**config.mk**
```make
export PLATFORM = ihp-sg13g2
export DESIGN_NAME = sample_feeder
export DESIGN_NICKNAME = d
export VERILOG_FILES = /design/src/rtl/sample_feeder.sv
export SDC_FILE = /design/constraint.sdc
export NUM_CORES = 1
export LEC_CHECK = 0
export BUFFER_PORTS_ARGS = -buffer_cell sg13g2_buf_4
export CORE_MARGIN = 20
export CORE_UTILIZATION = 59
export DETAILED_ROUTE_END_ITERATION = 10
export HOLD_SLACK_MARGIN = 0.08
export PLACE_DENSITY = 0.81
export SYNTH_ARGS = -nofsm -noshare
export SYNTH_HDL_FRONTEND = slang
export SYNTH_SLANG_ARGS = --single-unit
export TNS_END_PERCENT = 20
```
**constraint.sdc**
```tcl
create_clock -name clk -period 1.3 [get_ports clk]
set_clock_uncertainty 0.05 [all_clocks]
set_input_delay 0.26 -clock clk [delete_from_list [all_inputs] [get_ports clk]]
set_output_delay 0.26 -clock clk [all_outputs]
set_load 0.05 [all_outputs]
```
**src/rtl/sample_feeder.sv**
```systemverilog
// Consumer side of the sine_reader handshake: prefetches samples into a small FIFO
// and releases one per codec tick. Optional SAMPLE_FEEDER_VOLUME_EN adds an arithmetic volume shift.
module sample_feeder #(
    parameter int DEPTH   = 4,
    parameter int TIMEOUT = 64,
    parameter int SW      = 16
) (
    input  logic                   clk,
    input  logic                   rst,
    input  logic                   enable,
    input  logic                   flush,
    output logic                   generate_next,
    input  logic                   sample_ready,
    input  logic [SW-1:0]          sample,
    input  logic                   sample_tick,
`ifdef SAMPLE_FEEDER_VOLUME_EN
    input  logic [3:0]             volume_shift,
`endif
    output logic [SW-1:0]          dac_sample,
    output logic                   dac_valid,
    output logic [$clog2(DEPTH):0] fifo_count,
    output logic                   underflow,
    output logic                   timeout_err
);

    localparam int AW = $clog2(DEPTH);
    localparam int CW = AW + 1;
    localparam int TW = $clog2(TIMEOUT) + 1;
    localparam logic [CW-1:0] DEPTH_C = CW'(DEPTH);
    localparam logic [TW-1:0] TO_LAST = TW'(TIMEOUT - 1);

    typedef enum logic [1:0] {
        IDLE    = 2'd0,
        WAIT    = 2'd1,
        DISCARD = 2'd2
    } state_t;

    state_t        state, state_d;
    logic [TW-1:0] timer, timer_d;
    logic          issue;
    logic          push;
    logic          pop;
    logic          tick_uf;
    logic          to_err;

    logic [SW-1:0] mem [DEPTH];
    logic [AW-1:0] wr_ptr, rd_ptr;
    logic [SW-1:0] pop_data;

    always_ff @(posedge clk) begin
        if (rst) begin
            state         <= IDLE;
            timer         <= '0;
            generate_next <= 1'b0;
        end else begin
            state         <= state_d;
            timer         <= timer_d;
            generate_next <= issue;
        end
    end

    // Flush wins over a coincident response in WAIT; DISCARD then swallows the stale reply.
    always_comb begin
        state_d = state;
        timer_d = timer;
        issue   = 1'b0;
        push    = 1'b0;
        to_err  = 1'b0;
        case (state)
            IDLE: begin
                if (enable && !flush && (fifo_count < DEPTH_C)) begin
                    issue   = 1'b1;
                    timer_d = '0;
                    state_d = WAIT;
                end
            end
            WAIT: begin
                timer_d = timer + TW'(1);
                if (flush) begin
                    state_d = DISCARD;
                end else if (sample_ready) begin
                    push    = 1'b1;
                    state_d = IDLE;
                end else if (timer == TO_LAST) begin
                    to_err  = 1'b1;
                    state_d = IDLE;
                end
            end
            DISCARD: begin
                timer_d = timer + TW'(1);
                if (sample_ready || (timer >= TO_LAST)) begin
                    state_d = IDLE;
                end
            end
            default: state_d = IDLE;
        endcase
    end

    assign pop     = sample_tick && !flush && (fifo_count != '0);
    assign tick_uf = sample_tick && (flush || (fifo_count == '0));

`ifdef SAMPLE_FEEDER_VOLUME_EN
    assign pop_data = $signed(mem[rd_ptr]) >>> volume_shift;
`else
    assign pop_data = mem[rd_ptr];
`endif

    always_ff @(posedge clk) begin
        if (push) begin
            mem[wr_ptr] <= sample;
        end
    end

    always_ff @(posedge clk) begin
        if (rst) begin
            wr_ptr      <= '0;
            rd_ptr      <= '0;
            fifo_count  <= '0;
            dac_sample  <= '0;
            dac_valid   <= 1'b0;
            underflow   <= 1'b0;
            timeout_err <= 1'b0;
        end else begin
            dac_valid <= pop;
            if (pop) begin
                dac_sample <= pop_data;
            end
            if (tick_uf) begin
                underflow <= 1'b1;
            end
            if (to_err) begin
                timeout_err <= 1'b1;
            end
            if (flush) begin
                wr_ptr     <= '0;
                rd_ptr     <= '0;
                fifo_count <= '0;
            end else begin
                if (push) begin
                    wr_ptr <= wr_ptr + AW'(1);
                end
                if (pop) begin
                    rd_ptr <= rd_ptr + AW'(1);
                end
                case ({push, pop})
                    2'b10:   fifo_count <= fifo_count + CW'(1);
                    2'b01:   fifo_count <= fifo_count - CW'(1);
                    default: fifo_count <= fifo_count;
                endcase
            end
        end
    end

endmodule
```
[Word-level counts from Yosys, hierarchy flattened]
Memory sizes are Yosys's and may differ from the RTL's. A register that Yosys moved wholly into a read port is not among the register bits.
Cells that the tools add are included.
W data, S select, Z words.
Word-level totals
  logic and storage cells: 63
  memories kept: 1
  flip-flop bits (word level): 20
  RAM bits: 64
  input port bits: 22
  output and inout port bits: 23
Cells by class
  mux-type cells: 19
  add/subtract/negate cells: 5
  eq/ne operators: 8
  bitwise operators: 1
  magnitude comparators: 2
  reductions and logical operators: 18
Memory list
  mem: depth 4, width 16, rd ports 1, clocked after memory_dff 1, write ports 1, RTL line 46  | logic [SW-1:0] mem [DEPTH];
Operators by type and width (count)
  $pmux W7 S2: 1
  $mux W1: 10
  $mux W2: 5
  $add A7 B1 Y7 const B: 1
  $eq A7 B6 Y1 const B: 1
  $ge A7 B6 Y1 const B: 1
  $mux W7: 1
  $pmux W2 S3: 1
  $pmux W3 S2: 1
  $reduce_or A2 Y1: 3
  $logic_and A1 B1 Y1: 5
  $add A2 B1 Y2 const B: 2
  $eq A2 B1 Y1 const B: 2
  $eq A2 B2 Y1 const B: 2
  $ne A2 B2 Y1 const B: 2
  $ne A4 B4 Y1 const B: 1
  $reduce_bool A2 Y1: 2
  $add A3 B1 Y3 const B: 1
  $logic_not A3 Y1: 1
  $lt A3 B3 Y1 const B: 1
  $reduce_and A3 Y1: 1
  $reduce_bool A3 Y1: 1
  $sub A3 B1 Y3 const B: 1
  $logic_not A2 Y1: 1
  4 further kinds: 5

[Logic depth before layout (Yosys ltp)]
Gate-level depths: netlist (run 1).
  word-level depth: 5
  mapped depth: 7
  depth with buffers taken out: 4

[Worst setup path after synthesis (run 1)]
Ideal clock, no wire load.
  path type: reg2reg
  start: register fifo_count[2]
  end: register fifo_count[2]
  buffers on the path: 2
  setup slack: 0.086 ns
  stages on the path, launching flop included: 7
  arrival time: 1.046 ns
  clock period less this slack: 1.214 ns
  required time: 1.132 ns
  cells stage by stage: dfrbpq_1 > or3_1 > buf_2 > and2_1 > buf_4 > mux2_1 > mux2_1
On the way
  word-level cells in the longest chain between the ends: 4
  elaborated cells on any way between the ends: 8
  classes of those cells: add/sub (2); eq/ne (2); mux (1); reduce/logical (3)
RTL lines
  from (decl): RTL line 21  | output logic [$clog2(DEPTH):0] fifo_count,
  from (signal assigned): RTL line 146  | 2'b10: fifo_count <= fifo_count + CW'(1);
  from (signal assigned): RTL line 147  | 2'b01: fifo_count <= fifo_count - CW'(1);
  from (signal assigned): RTL line 148  | default: fifo_count <= fifo_count;
  parallel branches: the longest is 4 deep, another holds $sub A3 B1 Y3
Several ways; the timed one is not identified.
A chain may end at the register's enable or synchronous reset.

[Worst setup path after layout (run 1)]
  start: input sample_tick
  end: register dac_sample[8], read port of mem
On the way
  word-level cells in the longest chain between the ends: 2
RTL lines
  from (decl): RTL line 15  | input logic sample_tick,
  $logic_and A1 B1 Y1 (2 in series): RTL line 99  | assign pop = sample_tick && !flush && (fifo_count != '0);
  to (decl): RTL line 19  | output logic [SW-1:0] dac_sample,
Every way passes these cells.

==> results of run 1 <==
-- flip-flops by register name, indices dropped and copies added (netlist names) --
name	count
fifo_count	3
dac_sample	16
rd_ptr	2
timeout_err	1
wr_ptr	2
state	2
underflow	1
mem	64
dac_valid	1
generate_next	1
timer	7
-- critical path: cells and delay by family --
kind                   cells  cell delay [ns]
buffers and inverters      3             0.61
and+or+nand+nor            3             0.43
AOI/OAI and AO/OA          1             0.07
-- power groups by stage --
| stage | Sequential [W] | Combinational [W] | Clock, W |
|---|---|---|---|
| final | 0.00443 | 0.000443 | 0.00172 |
| after global routing | 0.00443 | 0.000478 | 0.00185 |
| after CTS | 0.00443 | 0.000438 | 0.00175 |
| after detailed placement | 0.00447 | 0.000399 | 0 |
| after global placement | 0.00447 | 0.000395 | 0 |
| after floorplan | 0.00446 | 0.000300 | 0 |
-- area by class of cell --
type	count	area, sq um	area share
flip-flops and latches	100	4900	0.460
multi-input cells	233	3260	0.305
repair buffers	96	1280	0.120
tie cells	100	726	0.0681
clock buffers	17	392	0.0368
clock inverters	12	65.3	0.00613
inverters	7	38.1	0.00358
-- path summary, 6_finish.rpt --
path,startpoint,endpoint,slack (ns),depth (start not counted)
min reg2reg,underflow,underflow,0.24,2
min,rst,timer[6],0.11,3
max,sample_tick,dac_sample[8],0.07,7
max reg2reg,timer[0],timer[5],0.13,4
-- cell families (layout without fill, tap and decap cells) --
| logic type | Yosys count | count (layout) | synth area share |
|---|---|---|---|
| AND/OR/NAND/NOR | 103 | 103 | 0.104 |
| flip-flops | 100 | 100 | 0.564 |
| multiplexers | 83 | 83 | 0.210 |
| AO/OA/AOI/OAI | 40 | 40 | 0.0485 |
| buffers and inverters | 38 | 132 | 0.0600 |
| XOR/XNOR | 7 | 7 | 0.0117 |
| other | 1 | 100 | 0.000836 |
-- metal layers --
| metal | routed length (um) | vias to the layer above |
|---|---|---|
| Metal3 | 5750 | 47 |
| Metal5 | 0 | - |
| Metal4 | 236 | 0 |
| Metal2 | 7950 | 1410 |
| Metal1 | - | 1689 |
-- cell usage in the layout, fill, tap and decap left out, types with 6 or more instances in the layout --
cell           instances
dfrbpq_1             100
tiehi                100
mux2_1                67
buf_4                 46
nand2_1               39
a21oi_1               22
buf_8                 21
buf_1                 20
inv_1                 19
dlygate4sd3_1         18
nor2_1                16
mux4_1                16
nand2b_1               8
a221oi_1               8
buf_2                  8
nand3_1                7
o21ai_1                6
-- metrics by stage --
| stage | power (W) | hold slack, ns | utilization | setup slack [ns] | instances |
|---|---|---|---|---|---|
| 2_1_floorplan | 0.00476 | 0.248 | - | 0.0862 | 471 |
| 3_3_place_gp | 0.00486 | 0.228 | 0.699 | 0.0349 | 518 |
| 3_5_place_dp | 0.00487 | 0.233 | 0.699 | 0.0198 | 518 |
| 4_1_cts | 0.00662 | 0.0856 | 0.752 | 0.0674 | 565 |
| 5_1_grt | 0.00676 | 0.0943 | 0.752 | 0.0450 | 565 |
| 6_report | 0.00659 | 0.109 | 0.752 | 0.0749 | 565 |
-- what timing repair did --
action,in CTS,in global routing
endpoints found under the hold margin,59,0
setup endpoints to repair,0,1
hold buffers,18,0
resized for setup,0,1
==> out/summary.txt, run 1 <==
Via count - 3,146
Maxcap violations - 0
Setup Fix Bufs, Post-CTS - 0
Area post-placement - 9900 sq um
CP max FO - 6
Post-Syn Area per Cell - 23.3 sq um
Antenna violations before repair - 0
Port bufs - 44
Clk buf depth - 2
Biggest area consumer among synthesized cells - dfrbpq_1
Minimum clock period after layout - 1.23 ns
Core footprint - 14,200 sq um
Metal3 GRT Util - 0.110
CTS Buf Count - 17
Rows - 31
Worst vdd ir - 16,100 uV
Synth top cells by count - 100 x dfrbpq_1, 67 x mux2_1, 39 x nand2_1, 22 x a21oi_1
Synth top area share - 0.564
Routed WL per cell - 24.7 um
Slew @ Worst Pin - 0.278 ns
Endpoints failing setup - 0
Worst relative slew slack - 0.889
Worst setup SP type - input port
TritonCTS clock tree - done
Most used DFF post-synth - dfrbpq_1
Crit path max-delay cell type - dlygate4sd3_1
Die Y - 161 um
Fraction of layout cells with a size suffix above 1 - 0.143
Vias/cell - 5.57
#FFs+latches synth - 100
Critical Path AT - 1.38 ns
Cell count after synthesis - 372
Detail Route Antenna Nets - 0
Tapcells - 0
Most frequent cell after synthesis - dfrbpq_1
Hold Crit Class - in2reg
Metal2 Resource Use GR - 0.196
Fin. Hold Viols - 0
Cell area after synthesis - 8680 sq um
Post-route DRC - 0
Status - complete, but fails checks
Leak - 296 nW
Grt total ovfl - 0
Pins Over Slew Limit - 0
GR peak layer - Metal2
Worst path max stage delay - 0.36 ns
Fmax - 816 MHz
Top post-synthesis cells by area - dfrbpq_1 56%, mux2_1 14%, mux4_1 7.0%
Die area - 26,000 sq um
Sequential Power Share - 0.672
CP cell instances - dlygate4sd3_1 > buf_4 > nor2b_2 > nand2_1 > buf_2 > nand2_1 > a21oi_1
Synth Warn # - 1
Initial Utilization - 0.613
Drt first pass iters - 4
Routability cong. - 0.489
Final #Nets - 577
Synth-to-Final Area Change - 22.8%
IO Pins - 45
Routed WL - 13,900 um
CTS root buf - buf_4
Failing checks - max-fanout violations
Worst-skew pair later-pin latency - 0.33 ns
Total of fill cells in the finished design - 561
Seq/Total Area, Yosys - 0.564
Hpwl dp - 10,300 um
Vias in the first global route - 3,357
Max-fanout violation count - 1
Netlist cell types - 34
Critical Path Sink Type - flop
Design Area, Final - 10,700 sq um
Switch Pwr - 0.000989 W
Crit path kind - in2reg
Crit path top cell by count - nand2_1
Tcrit/Tclk final - 0.942
Post-Route Setup TNS - 0 ns
Clk slew on worst S/H paths - 0.04 ns
CP required - 1.46 ns
Internal power - 0.00560 W
RSZ-0062 raised after global routing - no
First DRT Iteration DRCs - 194
First-pass GRT wire length - 22,200 um
H-tree depth - 4
Global Route Usage Sum - 0.0740
Sw frac - 0.150
Metal4 Use GR - 0
Number of clock sinks - 100
Antenna fix cells - 0
Pin count of the biggest net entering global routing - 17
Clk network pwr share - 0.261
Pwr/cell area - 618 nW/um^2
Logic gate share of total power - 0.067
Die X - 161 um
Power figures use the tool's default switching activity.
==> run 2: changes to the inputs <==
Settings changed: REMOVE_ABC_BUFFERS set to 1.
==> out/summary.txt, run 2 (same netlist as run 1, synthesis figures left out) <==
Status - complete, but fails checks
Failing checks - max-fanout violations
Clk buf depth - 2
Worst relative slew slack - 0.910
Top Family by Delay on Critical Path - buffers and inverters
Sequential Power Share - 0.673
Pwr/cell area - 620 nW/um^2
Pins Over Slew Limit - 0
TritonCTS clock tree - done
WP depth - 7
Tcrit/Tclk final - 0.959
CP required - 1.46 ns
Reg with most FFs - mem
Die X - 161 um
Routed WL - 14,100 um
CTS root buf - buf_4
Routed WL per cell - 24.8 um
Global Route Usage Sum - 0.0760
Metal4 Use GR - 0
Worst setup SP type - input port
Number of clock sinks - 100
Rows - 31
Sw frac - 0.151
RSZ-0062 raised after global routing - no
Setup Fix Bufs, Post-CTS - 0
Minimum clock period after layout - 1.25 ns
Hold-critical path depth - 3
Final core utilization - 0.750
Worst r2r path cells - 5
Post-route DRC - 0
Routability cong. - 0.495
Pin count of the biggest net entering global routing - 17
Switch Pwr - 0.000994 W
Hold WS - 0.0931 ns
Metal3 GRT Util - 0.108
Metal2 Resource Use GR - 0.209
Final #Nets - 580
Antenna violations before repair - 0
Max-fanout violation count - 1
Die Y - 161 um
Die area - 26,000 sq um
First DRT Iteration DRCs - 175
Max FFs per register - 64
Logic gate share of total power - 0.066
H-tree depth - 4
Leading registers by flop count - mem x64, dac_sample x16, timer x7
Via count - 3,212
Tapcells - 0
Fraction of layout cells with a size suffix above 1 - 0.146
CP max FO - 8
Core footprint - 14,200 sq um
Most frequent cells in the layout - 100 x dfrbpq_1, 100 x tiehi, 67 x mux2_1
Buf+Inv Stages, Crit Path - 3
Crit path kind - in2reg
Synth-to-Final Area Change - 22.4%
Hold Crit Class - in2reg
Antenna fix cells - 0
Leak - 300 nW
Fin. Hold Viols - 0
Detail Route Antenna Nets - 0
Slew @ Worst Pin - 0.225 ns
Critical Path AT - 1.41 ns
Maxcap violations - 0
Area post-placement - 9860 sq um
Clk network pwr share - 0.261
Hpwl dp - 10,500 um
Crit path max-delay cell type - dlygate4sd3_1
GR peak layer - Metal2
Initial Utilization - 0.613
First-pass GRT wire length - 22,600 um
Vias in the first global route - 3,418
Endpoints failing setup - 0
IO Pins - 45
CP cell instances - dlygate4sd3_1 > buf_4 > nor2b_2 > and2_1 > buf_2 > nand2_1 > a21oi_1
Post-Route Setup TNS - 0 ns
Vias/cell - 5.65
Worst vdd ir - 8880 uV
CTS Buf Count - 17
Clk slew on worst S/H paths - 0.04 ns
Internal power - 0.00560 W
Drt first pass iters - 4
Worst-skew pair later-pin latency - 0.34 ns
Port bufs - 44
Grt total ovfl - 0
Design Area, Final - 10,600 sq um
Critical Path Sink Type - flop
Fmax - 802 MHz
Worst path max stage delay - 0.36 ns
==> run 2: changes by cell type in the layout (fill, tap and decap cells not counted) <==
cell / change
buf_2: +5
buf_4: +2
buf_8: -5
dlygate4sd3_1: +1
==> run 2: what timing repair did <==
action / 4_1_cts / 5_1_grt
endpoints found under the setup margin: 0 / 1
hold buffers: 18 / 1
hold endpoints to repair: 55 / 3
resized for setup: 0 / 1
==> run 2: cell type report <==
class | instances | area, sq um
clock inverters | 12 | 65.3
tie cells | 100 | 726
inverters | 7 | 38.1
fillers | 550 | 3540
multi-input cells | 233 | 3260
clock buffers | 17 | 392
flip-flops and latches | 100 | 4900
repair buffers | 99 | 1260
==> run 2: stage by stage <==
step	total power (W)	instances	setup slack (ns)
after floorplan	0.00474	440	-0.252
after detailed placement	0.00487	520	-0.0257
final	0.00659	568	0.0535
after global placement	0.00486	520	-0.0192
after CTS	0.00660	567	0.0580
after global routing	0.00675	568	0.00842
==> run 2: path summary, 6_finish.rpt <==
| path | from | slack (ns) | end |
|---|---|---|---|
| hold / removal | flush | 0.09 | state[1] |
| setup / recovery | sample_tick | 0.05 | dac_sample[11] |
| hold reg to reg | underflow | 0.24 | underflow |
| setup reg to reg | state[0] | 0.11 | timer[3] |
==> run 2: power groups by stage <==
stage	clock network [W]	registers, W	logic, W
finish	0.00172	0.00443	0.000435
global route	0.00184	0.00444	0.000470
CTS	0.00174	0.00443	0.000427
detailed placement	0	0.00448	0.000391
global placement	0	0.00448	0.000379
floorplan	0	0.00447	0.000270
==> run 2: tightest hold or removal path, delay by kind of cell <==
family                 cells  cell delay [ns]
AND/OR/NAND/NOR            1             0.03
buffers and inverters      1             0.08
AO/OA/AOI/OAI              1             0.08
==> run 2: per-layer routing <==
metal	up-vias	wire, um
Metal2	1454	8140
Metal4	0	278
Metal1	1695	-
Metal5	-	0
Metal3	63	5660
==> run 3: changes to the inputs <==
Settings changed: GPL_TIMING_DRIVEN set to 0.
Clock period 1.3 ns to 1.2 ns, I/O delays scaled along.
==> out/summary.txt, run 3 (same netlist as run 1, synthesis figures left out) <==
Clk slew on worst S/H paths - 0.04 ns
Global Route Usage Sum - 0.0808
Top Family by Delay on Critical Path - simple AND/OR/NAND/NOR gates
Final core utilization - 0.765
Tcrit/Tclk final - 0.975
Buf+Inv Stages, Crit Path - 1
Worst relative slew slack - 0.903
Hpwl dp - 10,700 um
Rows - 31
Leak - 286 nW
Minimum clock period after layout - 1.17 ns
CP cell instances - or3_1 > and2_2 > buf_8 > mux2_1 > mux2_1
Grt total ovfl - 0
Pin count of the biggest net entering global routing - 17
Crit path top cell by count - mux2_1
Die area - 26,000 sq um
Placed cell count - 514
Max FFs per register - 64
CTS Buf Count - 17
Routability cong. - 0.476
Maxcap violations - 0
First-pass GRT wire length - 23,700 um
Die Y - 161 um
H-tree depth - 4
Worst path max stage delay - 0.23 ns
Synth-to-Final Area Change - 24.9%
Drt first pass iters - 4
Tapcells - 0
Total chip power - 0.00715 W
Crit path kind - reg2reg
Pwr/cell area - 659 nW/um^2
Clk buf depth - 2
Status - complete, but fails checks
Core footprint - 14,200 sq um
Die X - 161 um
Routed WL - 15,000 um
TritonCTS clock tree - done
Final #Nets - 586
Crit path max-delay cell type - or3_1
Detail Route Antenna Nets - 0
Reg with most FFs - mem
Failing checks - max-fanout violations
Initial Utilization - 0.613
Vias in the first global route - 3,426
Antenna violations before repair - 0
Worst-skew pair later-pin latency - 0.34 ns
Hold Crit Class - in2reg
Hold WS - 0.143 ns
Post-route DRC - 0
Non-filler cells, final - 574
Fmax - 855 MHz
Routed WL per cell - 26.1 um
Worst setup SP type - flop
Endpoints failing setup - 0
CP required - 1.37 ns
Port bufs - 44
First DRT Iteration DRCs - 183
Total of fill cells in the finished design - 557
Leading registers by flop count - mem x64, dac_sample x16, timer x7
CP max FO - 8
Fraction of layout cells with a size suffix above 1 - 0.169
CTS root buf - buf_4
Most common cell after layout, fill and taps aside - tiehi
Slew @ Worst Pin - 0.244 ns
Worst vdd ir - 9750 uV
Number of clock sinks - 100
Vias/cell - 5.61
RSZ-0062 raised after global routing - yes
Critical Path Sink Type - flop
Worst slack at placement - -0.585 ns
Max-fanout violation count - 1
Antenna fix cells - 0
Fin. Hold Viols - 0
Critical Path AT - 1.34 ns
Most frequent cells in the layout - 100 x tiehi, 96 x dfrbpq_1, 67 x mux2_1
Final setup margin - 0.0298 ns
IO Pins - 45
Via count - 3,223
Pins Over Slew Limit - 0
[run 3: changes by cell type in the layout (fill, tap and decap cells not counted), moves of 2 or more]
| cell | delta |
|---|---|
| buf_8 | +9 |
| dfrbpq_2 | +4 |
| nand2_1 | -2 |
| buf_2 | -6 |
| dfrbpq_1 | -4 |
| nand2_2 | +2 |
| buf_4 | +2 |
[run 3: worst paths after layout]
| check | depth (start not counted) | endpoint | slack (ns) | start |
|---|---|---|---|---|
| setup / recovery | 5 | fifo_count[2] | 0.03 | fifo_count[1] |
| hold / removal | 3 | dac_sample[8] | 0.14 | rst |
| setup reg to reg | 5 | fifo_count[2] | 0.03 | fifo_count[1] |
| hold reg to reg | 2 | dac_sample[6] | 0.25 | dac_sample[6] |
[run 3: cell type report]
cell class	instances	area [sq um]	area share
inverters	7	38.1	0.00351
clock buffers	17	392	0.0361
clock inverters	12	65.3	0.00602
tie cells	100	726	0.0669
repair buffers	105	1450	0.134
flip-flops and latches	100	4910	0.452
multi-input cells	233	3270	0.301
[run 3: power breakdown]
group	switching, W	internal [W]
combinational	0.000191	0.000302
clock	0.000818	0.00104
sequential	0.0000639	0.00473
total	0.00107	0.00607
[run 3: metrics by stage]
| step | area (sq um) | setup TNS (ns) |
|---|---|---|
| 6_report | 10800 | 0 |
| 5_1_grt | 10800 | -0.0396 |
| 3_5_place_dp | 9770 | -24.84 |
| 3_3_place_gp | 9560 | -47.95 |
| 2_1_floorplan | 8920 | -18.43 |
| 4_1_cts | 10800 | 0 |
[run 3: worst reg2reg max path: cells and delay by family (launching register included)]
family / cells / stage delay (ns)
AND/OR/NAND/NOR: 2 / 0.39
multiplexers: 2 / 0.29
flip-flops: 1 / 0.22
buffers and inverters: 1 / 0.11
[run 3: what timing repair did]
item                                   CTS  global route
setup endpoints to repair               85            66
resized for setup                       39            11
hold buffers                            19             0
pin swaps                                3             6
endpoints found under the hold margin   66             0
setup buffers                           12             3
[run 3: routing by layer]
layer / global-route usage / up-vias / part of all wire / routed length, um
Metal2: 0.214 / 1457 / 0.56 / 8450
Metal3: 0.119 / 58 / 0.41 / 6180
Metal4: 0.00140 / 2 / 0.023 / 341
Metal1: - / 1706 / - / -
Metal5: 0 / - / 0.00060 / 9
